$ cat src/rtl/pca_pkg.sv
// Shared types and constants for the point-cloud frame scheduler and its arbiter.
package pca_pkg;

  localparam int POINT_W         = 128;
  localparam int POINTS_PER_BEAT = 4;
  localparam int BEAT_W          = POINT_W * POINTS_PER_BEAT;
  localparam int IDX_W           = 3;

  typedef enum logic [1:0] {
    IDLE,
    FILL,
    EMIT
  } state_t;

  typedef logic [POINT_W-1:0] point_t;

  // Source index following idx, wrapping at n.
  function automatic logic [IDX_W-1:0] next_idx(input logic [IDX_W-1:0] idx, input int n);
    if (int'(idx) >= n - 1) begin
      return '0;
    end
    return idx + IDX_W'(1);
  endfunction

endpackage

$ cat src/rtl/pca_rr_arbiter.sv
// Combinational round-robin pick: first requester at or after ptr_i, with wrap.
module pca_rr_arbiter
  import pca_pkg::*;
#(
  parameter int NUM_SRC = 2
) (
  input  logic [NUM_SRC-1:0] req_i,
  input  logic [IDX_W-1:0]   ptr_i,
  output logic [IDX_W-1:0]   grant_o,
  output logic               found_o
);

  // Walk offsets from farthest to nearest so the nearest requester wins.
  always_comb begin
    grant_o = '0;
    found_o = 1'b0;
    for (int off = NUM_SRC - 1; off >= 0; off--) begin
      for (int i = 0; i < NUM_SRC; i++) begin
        if (req_i[i] && (i == ((int'(ptr_i) + off) % NUM_SRC))) begin
          grant_o = IDX_W'(i);
          found_o = 1'b1;
        end
      end
    end
  end

endmodule

$ cat src/rtl/point_frame_scheduler.sv
// Frame-locked round-robin scheduler packing 128-bit points into 512-bit beats.
// Optional frame statistics (frame_points, frame_done) enabled by PCA_FRAME_STATS_EN.
module point_frame_scheduler #(
  parameter int NUM_SRC         = 2,
  parameter int POINT_W         = 128,
  parameter int POINTS_PER_BEAT = 4
) (
  input  logic                                 clk,
  input  logic                                 reset,
  input  logic [NUM_SRC-1:0]                   src_valid,
  input  logic [NUM_SRC*POINT_W-1:0]           src_point,
  input  logic [NUM_SRC-1:0]                   src_last,
  output logic [NUM_SRC-1:0]                   src_ready,
  output logic                                 beat_valid,
  output logic [POINT_W*POINTS_PER_BEAT-1:0]   beat_data,
  output logic [2:0]                           beat_count,
  output logic                                 beat_last,
  output logic [2:0]                           beat_src,
  input  logic                                 beat_ready,
  output logic                                 frame_done,
  output logic [15:0]                          frame_points
);
  import pca_pkg::*;

  localparam int BW = POINT_W * POINTS_PER_BEAT;

  state_t               state_q, state_d;
  logic [IDX_W-1:0]     grant_q, grant_d;
  logic [IDX_W-1:0]     rr_ptr_q, rr_ptr_d;
  logic [2:0]           slot_q, slot_d;
  logic [BW-1:0]        data_q, data_d;
  logic                 last_q, last_d;

  logic [IDX_W-1:0]     arb_idx;
  logic                 arb_found;
  logic [NUM_SRC-1:0]   grant_oh;
  logic [POINTS_PER_BEAT-1:0] slot_wr;
  logic [POINT_W-1:0]   sel_point;
  logic                 sel_valid;
  logic                 sel_last;
  logic                 accept;
  logic                 beat_hs;

  pca_rr_arbiter #(
    .NUM_SRC (NUM_SRC)
  ) u_arb (
    .req_i   (src_valid),
    .ptr_i   (rr_ptr_q),
    .grant_o (arb_idx),
    .found_o (arb_found)
  );

  generate
    for (genvar gi = 0; gi < NUM_SRC; gi++) begin : g_oh
      assign grant_oh[gi] = (grant_q == IDX_W'(gi));
    end
    for (genvar gi = 0; gi < POINTS_PER_BEAT; gi++) begin : g_slot
      assign slot_wr[gi] = accept && (slot_q == 3'(gi));
    end
  endgenerate

  always_comb begin
    sel_point = '0;
    for (int i = 0; i < NUM_SRC; i++) begin
      if (grant_oh[i]) begin
        sel_point = sel_point | src_point[i*POINT_W +: POINT_W];
      end
    end
  end

  assign sel_valid = |(src_valid & grant_oh);
  assign sel_last  = |(src_last & grant_oh);
  assign accept    = (state_q == FILL) && sel_valid;
  assign beat_hs   = (state_q == EMIT) && beat_ready;
  assign src_ready = (state_q == FILL) ? grant_oh : '0;

  always_comb begin
    state_d  = state_q;
    grant_d  = grant_q;
    rr_ptr_d = rr_ptr_q;
    slot_d   = slot_q;
    data_d   = data_q;
    last_d   = last_q;
    for (int k = 0; k < POINTS_PER_BEAT; k++) begin
      if (slot_wr[k]) begin
        data_d[k*POINT_W +: POINT_W] = sel_point;
      end
    end
    case (state_q)
      IDLE: begin
        if (arb_found) begin
          grant_d = arb_idx;
          slot_d  = '0;
          state_d = FILL;
        end
      end
      FILL: begin
        if (accept) begin
          slot_d = slot_q + 3'd1;
          last_d = sel_last;
          if ((slot_q == 3'(POINTS_PER_BEAT - 1)) || sel_last) begin
            state_d = EMIT;
          end
        end
      end
      EMIT: begin
        // The buffer is cleared here so a following partial beat is zero-padded.
        if (beat_ready) begin
          data_d = '0;
          slot_d = '0;
          last_d = 1'b0;
          if (last_q) begin
            rr_ptr_d = next_idx(grant_q, NUM_SRC);
            state_d  = IDLE;
          end else begin
            state_d  = FILL;
          end
        end
      end
      default: state_d = IDLE;
    endcase
  end

  always_ff @(posedge clk) begin
    if (reset) begin
      state_q  <= IDLE;
      grant_q  <= '0;
      rr_ptr_q <= '0;
      slot_q   <= '0;
      data_q   <= '0;
      last_q   <= 1'b0;
    end else begin
      state_q  <= state_d;
      grant_q  <= grant_d;
      rr_ptr_q <= rr_ptr_d;
      slot_q   <= slot_d;
      data_q   <= data_d;
      last_q   <= last_d;
    end
  end

  assign beat_valid = (state_q == EMIT);
  assign beat_data  = data_q;
  assign beat_count = slot_q;
  assign beat_last  = last_q;
  assign beat_src   = grant_q;

`ifdef PCA_FRAME_STATS_EN
  logic [15:0] frame_points_q, frame_points_d;
  logic        first_q, first_d;

  always_comb begin
    frame_points_d = frame_points_q;
    first_d        = first_q;
    if (accept) begin
      first_d = 1'b0;
      if (first_q) begin
        frame_points_d = 16'd1;
      end else if (frame_points_q != 16'hFFFF) begin
        frame_points_d = frame_points_q + 16'd1;
      end
    end
    if (beat_hs && last_q) begin
      first_d = 1'b1;
    end
  end

  always_ff @(posedge clk) begin
    if (reset) begin
      frame_points_q <= '0;
      first_q        <= 1'b1;
    end else begin
      frame_points_q <= frame_points_d;
      first_q        <= first_d;
    end
  end

  assign frame_points = frame_points_q;
  assign frame_done   = beat_hs && last_q;
`else
  assign frame_points = '0;
  assign frame_done   = 1'b0;
`endif

endmodule

$ cat config.mk
export PLATFORM = asap7
export DESIGN_NAME = point_frame_scheduler
export DESIGN_NICKNAME = d
export VERILOG_FILES = /design/src/rtl/pca_pkg.sv /design/src/rtl/pca_rr_arbiter.sv /design/src/rtl/point_frame_scheduler.sv
export SDC_FILE = /design/constraint.sdc
export NUM_CORES = 1
export LEC_CHECK = 0
export BUFFER_PORTS_ARGS = -buffer_cell BUFx4_ASAP7_75t_R
export CORE_ASPECT_RATIO = 2
export CORE_MARGIN = 2.5
export CORE_UTILIZATION = 45
export CORNER = BC
export CTS_BUF_LIST = BUFx8_ASAP7_75t_R
export DETAILED_ROUTE_END_ITERATION = 8
export GPL_TIMING_DRIVEN = 1
export PLACE_DENSITY = 0.82
export SLEW_MARGIN = 25
export SYNTH_ARGS = -nofsm -noshare
export SYNTH_HDL_FRONTEND = slang
export SYNTH_SLANG_ARGS = --single-unit
export TNS_END_PERCENT = 5
$ cat constraint.sdc
# times in ps, capacitances in fF
create_clock -name clk -period 260 [get_ports clk]
set_input_delay 13 -clock clk [delete_from_list [all_inputs] [get_ports clk]]
set_output_delay 13 -clock clk [all_outputs]
set_load 1 [all_outputs]
==> results of run 1 <==
cells in the mapped netlist (4+ instances only):
| library cell | instances | area share |
|---|---|---|
| AND2x2 | 132 | 0.033 |
| AND3x1 | 8 | 0.0020 |
| AND4x1 | 5 | 0.0015 |
| AO21x1 | 134 | 0.034 |
| BUFx2 | 222 | 0.047 |
| BUFx3 | 89 | 0.022 |
| BUFx4f | 8 | 0.0027 |
| BUFx6f | 28 | 0.012 |
| DFFHQNx1 | 520 | 0.44 |
| INVx1 | 518 | 0.065 |
| NAND2x1 | 4 | 0.0010 |
| NOR2x1 | 5 | 0.0013 |
| OA211x2 | 516 | 0.17 |
| OA21x2 | 4 | 0.0012 |
| OR4x1 | 385 | 0.11 |
| OR5x1 | 128 | 0.043 |
worst max-delay path, stage by stage, from the launching register on:
cell      delay [ps]
DFFHQNx2          65
OA21x2            37
BUFx24            28
OR5x1             53
OA211x2           27
sequential cells by signal, summed over array words and instances, names as in the netlist:
register	count
beat_src	1
rr_ptr_q	1
beat_data	512
beat_count	3
beat_last	1
state_q	2
cell usage in the layout (no fill, tap or decap), types with 2 or more instances in the layout:
master	n
DFFHQNx1	518
NAND2x1	2
TIELOx1	19
NAND2x2	3
AND3x2	2
OR5x1	128
OR4x1	385
INVx1	532
OA211x2	516
DFFHQNx2	2
NOR2x1	5
BUFx4	782
AO221x1	3
BUFx6f	46
AO21x1	134
BUFx24	3
AND3x1	6
AND4x2	2
AND4x1	3
BUFx3	58
INVx2	9
BUFx8	67
AOI21x1	2
INVx3	5
AND2x2	132
OA21x2	4
BUFx2	18
per-stage QoR:
stage	setup WS, ps	util	instances	setup TNS, ps	instance area (um2)
after floorplan	65.57	-	2746	0	347.0
after global placement	29.40	0.5513	3574	0	419.0
after detailed placement	24.40	0.5513	3574	0	419.0
after CTS	10.77	0.5701	3683	0	433.3
after global routing	1.651	0.5701	3683	0	433.3
final	-23.46	0.5701	3683	-1147	433.3
power by group:
part	leakage (uW)	internal, uW	switching (uW)	total (uW)
Clock	0.0108	1180	1080	2270
Combinational	0.209	644	759	1400
Sequential	0.0856	3190	33.7	3220
Total	0.306	5020	1880	6890
final timing paths:
kind                                        to  slack [ps]  cells past startpoint           start
worst max register to register  beat_data[370]         -23                      4     beat_src[0]
worst min register to register  beat_data[353]          52                      2  beat_data[353]
worst max-delay path            beat_data[370]         -23                      4     beat_src[0]
worst min-delay path             beat_data[21]           6                      4  src_point[149]
layer usage:
layer  up-vias  share of wire  wire [um]
M7           -              0          0
M6           0       0.000078          1
M5          18          0.044        568
M4         403           0.19       2410
M3        2930           0.45       5766
M2       16310           0.32       4077
M1       10960              -          -
cell type report:
cell class                 instances  area, um2  area share
clock buffer                      67      11.72     0.02705
clock inverter                    24      1.239    0.002860
inverter                         522      22.92     0.05290
multi-input combinational       1336      142.3      0.3284
sequential                       520      151.7      0.3500
tap                              288      8.398     0.01938
tie                               19     0.8311    0.001918
timing repair buffer             907      94.22      0.2174
kinds of logic (layout without fill, tap and decap cells):
logic type | after synthesis | after routing
AND/OR/NAND/NOR | 673 | 673
other | 1 | 19
buffers and inverters | 871 | 1520
flip-flops | 520 | 520
AO/OA/AOI/OAI | 663 | 663
==> flow_metrics.env, run 1 <==
export IMPL_worstPathArrival_ps=347
export IMPL_ctsResizeCount=0
export IMPL_setup_viol=106
export IMPL_die_area_um2=1088
export IMPL_die_h_um=44.22
export IMPL_status="finished, violations left"
export IMPL_ys_flop_type="DFFHQNx1"
export IMPL_synthAdderAreaFrac=0
export IMPL_clock_sinks=520
export IMPL_grt_util_m2=0.2660
export IMPL_ys_async_sr_fraction=0
export IMPL_drive_gt1_frac=0.4866
export IMPL_power_density_nw_per_um2=15910
export IMPL_synthSimpleGateAreaFrac=0.1977
export IMPL_busiest_layer="M2"
export IMPL_rsz0062_at_grt="no"
export IMPL_placementRows=144
export IMPL_firstDrtPassIters=4
export IMPL_timing_fmax_mhz=3528
export IMPL_holdCritPathClass="in2reg"
export IMPL_worst_pin_slew_ps=252.3
export IMPL_grtUsagem3=0.2578
export IMPL_fin_nets=3622
export IMPL_yosys_warnings=1
export IMPL_cts_htree_levels=2
export IMPL_grt_pass1_vias=26510
export IMPL_grt_use_m4=0.09683
export IMPL_crit_path_start_kind="flop"
export IMPL_p_leak_uw=0.3056
export IMPL_finalCriticalPeriod_ps=283.5
export IMPL_period_share=1.090
export IMPL_design_core_area_um2=760.0
export IMPL_cp_required_ps=324
export IMPL_fin_skew_ps=4.681
export IMPL_clockRootBuffer="BUFx8"
export IMPL_crit_path_end_kind="flop"
export IMPL_p_total_uw=6895
export IMPL_ys_seq_area_frac=0.4380
export IMPL_grt_first_pass_wirelength_um=17970
export IMPL_viasPerCell=8.314
export IMPL_die_w_um=24.61
export IMPL_cts_hold_buf=18
export IMPL_ant_nets=0
export IMPL_clock_latency_ps=68
export IMPL_finalHoldViolations=0
export IMPL_holdWs_ps=5.595
export IMPL_port_buffers=782
export IMPL_vias=30620
export IMPL_n_antenna_cell=0
export IMPL_hpwl_um=9631
export IMPL_ir_drop_mv=5.340
export IMPL_synthXorXnorAreaFrac=0
export IMPL_drt_iter0_markers=1045
export IMPL_overflow=0
export IMPL_finalWorstSetupSlack_ps=-23.46
export IMPL_ios=802
export IMPL_slew_viol_final=0
export IMPL_cts_setup_buffers=0
export IMPL_synth_compound_area_share=0.2127
export IMPL_fillCellCount=3710
export IMPL_grt_max_degree=111
export IMPL_ys_ff_latch=520
export IMPL_drc=0
export IMPL_post_drt_wl_per_cell_um=3.482
export IMPL_path_clk_slew_ps=13
export IMPL_cts_tree="built"
export IMPL_cts_path_max_buffers=3
export IMPL_avgSynthCellArea_um2=0.1269
export IMPL_critical_path_class="reg2reg"
export IMPL_synth_area_um2=346.2
export IMPL_cts_buffers=53
export IMPL_violations="setup timing"
export IMPL_grt_usage=0.1338
export IMPL_ys_types=31
export IMPL_cp_max_fo=110
export IMPL_floorplan_initialDensity=0.4555
export IMPL_syn_inst=2728
export IMPL_syn2layout_area_growth_pct=25.17
export IMPL_synth_comb_area_leader="compound AO/OA/AOI/OAI gates"
export IMPL_routed_wirelength_um=12820
export IMPL_routabilityCongestion=0.5816
export IMPL_cap_violations=0
export IMPL_slew_headroom=0.2115
No activity file was read; power rests on OpenSTA's default activity.
==> run 2, diff against run 1 <==
==> constraint.sdc (replaced) <==
# times in ps, capacitances in fF
create_clock -name clk -period 260 [get_ports clk]
set_input_delay 39 -clock clk [delete_from_list [all_inputs] [get_ports clk]]
set_output_delay 39 -clock clk [all_outputs]
set_load 1 [all_outputs]
==> flow_metrics.env, run 2 (synthesis gave the netlist of run 1 again) <==
export IMPL_crit_path_end_kind="flop"
export IMPL_viasPerCell=8.339
export IMPL_n_antenna_cell=0
export IMPL_violations="setup timing"
export IMPL_hpwl_um=9903
export IMPL_floorplan_initialDensity=0.4555
export IMPL_pwr_share_seq=0.474
export IMPL_vias=30650
export IMPL_post_drt_wl_per_cell_um=3.532
export IMPL_critical_path_class="reg2reg"
export IMPL_slew_headroom=0.1171
export IMPL_drc=0
export IMPL_cts_tree="built"
export IMPL_power_density_nw_per_um2=15730
export IMPL_die_h_um=44.22
export IMPL_overflow=0
export IMPL_finalHoldViolations=0
export IMPL_finalWorstSetupSlack_ps=-18.92
export IMPL_crit_path_start_kind="flop"
export IMPL_fin_skew_ps=6.209
export IMPL_placementRows=144
export IMPL_p_sw_uw=1874
export IMPL_timing_fmax_mhz=3585
export IMPL_cp_required_ps=324
export IMPL_drt_iter0_markers=1057
export IMPL_firstDrtPassIters=4
export IMPL_clock_sinks=520
export IMPL_cp_max_fo=98
export IMPL_setup_viol=78
export IMPL_swShare=0.2756
export IMPL_holdCritPathClass="in2reg"
export IMPL_routabilityCongestion=0.5915
export IMPL_power_share_clock=0.321
export IMPL_die_area_um2=1088
export IMPL_grt_usage=0.1351
export IMPL_grt_first_pass_wirelength_um=18050
export IMPL_cap_violations=0
export IMPL_p_total_uw=6799
export IMPL_fin_area_um2=432.2
export IMPL_fin_nets=3613
export IMPL_rsz0062_at_grt="yes"
export IMPL_layout_common_cells="BUFx4, INVx1, DFFHQNx1, OA211x2, OR4x1"
export IMPL_slew_viol_final=0
export IMPL_period_share=1.073
export IMPL_internal_power_uw=4925
export IMPL_grt_max_degree=99
export IMPL_cts_buffers=53
export IMPL_final_common_cell="BUFx4"
export IMPL_port_buffers=782
export IMPL_cts_htree_levels=2
export IMPL_syn2layout_area_growth_pct=24.85
export IMPL_place_area_um2=419.4
export IMPL_die_w_um=24.61
export IMPL_grt_pass1_vias=26270
export IMPL_worstPathArrival_ps=343
export IMPL_p_leak_uw=0.3050
export IMPL_routed_wirelength_um=12980
export IMPL_ant_nets=0
export IMPL_finalCriticalPeriod_ps=278.9
export IMPL_path_clk_slew_ps=13
export IMPL_clock_latency_ps=70
export IMPL_drive_gt1_frac=0.4839
export IMPL_worst_pin_slew_ps=282.5
export IMPL_cts_path_max_buffers=3
export IMPL_status="finished, violations left"
export IMPL_clockRootBuffer="BUFx8"
export IMPL_largest_reg_flops=512
export IMPL_ir_drop_mv=4.812
export IMPL_combinationalPowerShare=0.205
export IMPL_design_core_area_um2=760.0
export IMPL_ios=802
run 2: metrics by stage:
step	hold WS (ps)	TNS, ps	worst slack, ps	std cells	utilization
floorplan	47.49	0	65.57	2746	-
global placement	51.14	0	28.72	3579	0.5518
detailed placement	51.02	0	22.80	3579	0.5518
CTS	0.003324	0	1.050	3675	0.5686
global route	3.370	-6.801	-2.869	3675	0.5686
finish	5.637	-722.2	-18.92	3675	0.5686
run 2: layout make-up:
cell class                      count  area, um2
Tie cell                           19     0.8311
Tap cell                          288      8.398
Clock buffer                       61      10.67
Inverter                          522      22.92
Clock inverter                     31      1.633
Fill cell                        3757      327.8
Timing Repair Buffer              898      93.73
Multi-Input combinational cell   1336      142.3
Sequential cell                   520      151.7
run 2: worst max-delay path, stage by stage (launching register included):
cell,delay (ps)
DFFHQNx2,44
BUFx3,19
NAND2x2,8
OA21x2,24
BUFx24,28
OR4x1,55
OA211x2,27
run 2: power by group through the flow:
stage | combinational (uW) | clock (uW) | sequential [uW]
global route | 1440 | 2270 | 3220
finish | 1390 | 2180 | 3220
detailed placement | 1370 | 0 | 3320
global placement | 1370 | 0 | 3320
CTS | 1380 | 2180 | 3220
floorplan | 971 | 0 | 3320
run 2: timing repair:
action / in CTS / in global routing
pin swaps: 0 / 6
hold buffers: 2 / 0
endpoints found under the hold margin: 3 / 0
endpoints found under the setup margin: 3 / 10
setup buffers: 2 / 0
resized for setup: 4 / 2
run 2: per-layer routing:
metal	routed length [um]	share of wire	vias up	GRT usage
M1	-	-	10940	-
M2	3928	0.30	16180	0.2609
M3	5767	0.44	3072	0.2563
M4	2597	0.20	443	0.1049
M5	685	0.053	12	0.04356
M6	0	0	0	0
M7	0	0	-	0
run 2: final timing paths:
check                 startpoint  cells past startpoint  slack, ps        endpoint
setup / recovery     beat_src[0]                      6        -19  beat_data[502]
hold / removal        beat_ready                      3          6       beat_last
setup reg to reg     beat_src[0]                      6        -19  beat_data[502]
hold reg to reg   beat_data[435]                      2         52  beat_data[435]
==> run 3, diff against run 2 <==
==> constraint.sdc (replaced) <==
# times in ps, capacitances in fF
create_clock -name clk -period 340 [get_ports clk]
set_input_delay 51 -clock clk [delete_from_list [all_inputs] [get_ports clk]]
set_output_delay 51 -clock clk [all_outputs]
set_load 1 [all_outputs]
==> flow_metrics.env, run 3 (synthesis gave the netlist of run 1 again) <==
export IMPL_fin_nets=3585
export IMPL_combinationalPowerShare=0.205
export IMPL_clock_sinks=520
export IMPL_wl_m4_um=2197
export IMPL_critical_path_class="reg2out"
export IMPL_grt_usage=0.1314
export IMPL_post_drt_wl_per_cell_um=3.470
export IMPL_fin_skew_ps=5.851
export IMPL_cts_setup_buffers=0
export IMPL_finalHoldViolations=0
export IMPL_overflow=0
export IMPL_viasPerCell=8.343
export IMPL_cp_required_ps=289
export IMPL_routabilityCongestion=0.5913
export IMPL_path_delay_family="buffers and inverters"
export IMPL_drc=0
export IMPL_m2_length_um=4166
export IMPL_crit_path_start_kind="flop"
export IMPL_placed_cells=3553
export IMPL_timing_fmax_mhz=3216
export IMPL_cp_max_fo=41
export IMPL_worstPathArrival_ps=260
export IMPL_startpoint="beat_src[0]"
export IMPL_hold_start="reset"
export IMPL_syn2layout_area_growth_pct=23.65
export IMPL_power_share_clock=0.316
export IMPL_rsz0062_at_grt="no"
export IMPL_die_area_um2=1088
export IMPL_hpwl_um=9479
export IMPL_grt_first_pass_wirelength_um=17700
export IMPL_pwr_share_seq=0.479
export IMPL_power_density_nw_per_um2=12040
export IMPL_ant_nets=0
export IMPL_cap_violations=0
export IMPL_cts_hold_buf=0
export IMPL_crit_buf_inv=3
export IMPL_finalCriticalPeriod_ps=311.0
export IMPL_fillCellCount=3737
export IMPL_ctsResizeCount=0
export IMPL_drt_iter0_markers=966
export IMPL_ff2ff_setup_slack_ps=44
export IMPL_wl_m3_um=5701
export IMPL_placementRows=144
export IMPL_swShare=0.2770
export IMPL_routed_wirelength_um=12650
export IMPL_design_core_area_um2=760.0
export IMPL_largest_reg_flops=512
export IMPL_drive_gt1_frac=0.4780
export IMPL_n_antenna_cell=0
export IMPL_rr_startpoint="beat_count[0]"
export IMPL_slowest_delay_ps=62
export IMPL_path_clk_slew_ps=13
export IMPL_cts_htree_levels=2
export IMPL_holdWs_ps=10.50
export IMPL_vias=30420
export IMPL_crit_chain="INVx3 > BUFx3 > AND3x1 > BUFx4"
export IMPL_p_leak_uw=0.3002
export IMPL_layout_cells_non_filler=3646
export IMPL_floorplan_initialDensity=0.4555
export IMPL_holdCritPathClass="in2reg"
export IMPL_ios=802
export IMPL_cts_buffers=53
export IMPL_final_common_cell="BUFx4"
export IMPL_cts_path_max_buffers=3
export IMPL_r2r_end="beat_data[357]"
export IMPL_p_total_uw=5152
export IMPL_grt_pass1_vias=26290
export IMPL_endpoint="src_ready[1]"
export IMPL_firstDrtPassIters=4
export IMPL_cts_tree="built"
export IMPL_clock_latency_ps=70
export IMPL_internal_power_uw=3724
export IMPL_period_share=0.9147
export IMPL_layout_common_cells="BUFx4, INVx1, DFFHQNx1, OA211x2, OR4x1"
export IMPL_reg2reg_depth=5
export IMPL_ir_drop_mv=4.647
export IMPL_die_h_um=44.22
export IMPL_grt_max_degree=131
export IMPL_slew_headroom=0.2707
export IMPL_port_buffers=782
export IMPL_path_depth=4
export IMPL_clockRootBuffer="BUFx8"
export IMPL_setup_tns_final_ps=0
export IMPL_crit_slowest_cell="DFFHQNx2"
export IMPL_status="finished clean"
export IMPL_p_sw_uw=1427
export IMPL_worst_pin_slew_ps=233.4
export IMPL_setup_viol=0
export IMPL_crit_path_end_kind="output pin"
export IMPL_die_w_um=24.61
export IMPL_slew_viol_final=0
## run 3: changes by cell type in the layout (fill, tap and decap cells not counted), sizes merged
cell | previous run | this run
BUF | 959 | 929
INV | 553 | 554
## run 3: per-layer routing
| layer | global-route usage | share of wire |
|---|---|---|
| M7 | 0 | 0 |
| M6 | 0 | 0 |
| M5 | 0.03726 | 0.046 |
| M4 | 0.08576 | 0.17 |
| M3 | 0.2508 | 0.45 |
| M2 | 0.2711 | 0.33 |
## run 3: worst min-delay path, cell delays in order
cell and delay, ps:
BUFx4 18, NOR2x1 7, AO21x1 15
## run 3: final cells by class
class,count,area (um2),share of cell area
multi-input cells,1336,142.3,0.3325
inverters,522,22.92,0.05355
repair buffers,870,90.02,0.2103
tie cells,19,0.8311,0.001942
well taps,288,8.398,0.01962
clock inverters,32,1.575,0.003679
flip-flops and latches,520,151.7,0.3543
clock buffers,59,10.32,0.02412
## run 3: worst min-delay path by stage
stage / endpoint / slack (ps) / depth (start not counted)
after CTS: beat_count[2] / 3 / 3
after detailed placement: beat_data[341] / 51 / 2
after global routing: beat_count[2] / 5 / 3
final: beat_count[2] / 10 / 3
after floorplan: beat_data[0] / 53 / 2
after global placement: beat_data[217] / 51 / 2
## run 3: stage by stage
stage,setup slack [ps],instance area [um2],utilization
2_1_floorplan,145.6,347.0,-
3_3_place_gp,77.07,415.7,0.5469
3_5_place_dp,75.31,415.7,0.5469
4_1_cts,19.54,427.6,0.5626
5_1_grt,12.91,428.0,0.5632
6_report,29.01,428.0,0.5632
## run 3: power by group through the flow
stage          clock network [uW]  logic [uW]  registers (uW)
5_1_grt                      1700        1090            2470
3_3_place_gp                    0        1040            2540
2_1_floorplan                   0         743            2540
4_1_cts                      1630        1040            2470
6_report                     1630        1060            2470
3_5_place_dp                    0        1040            2540
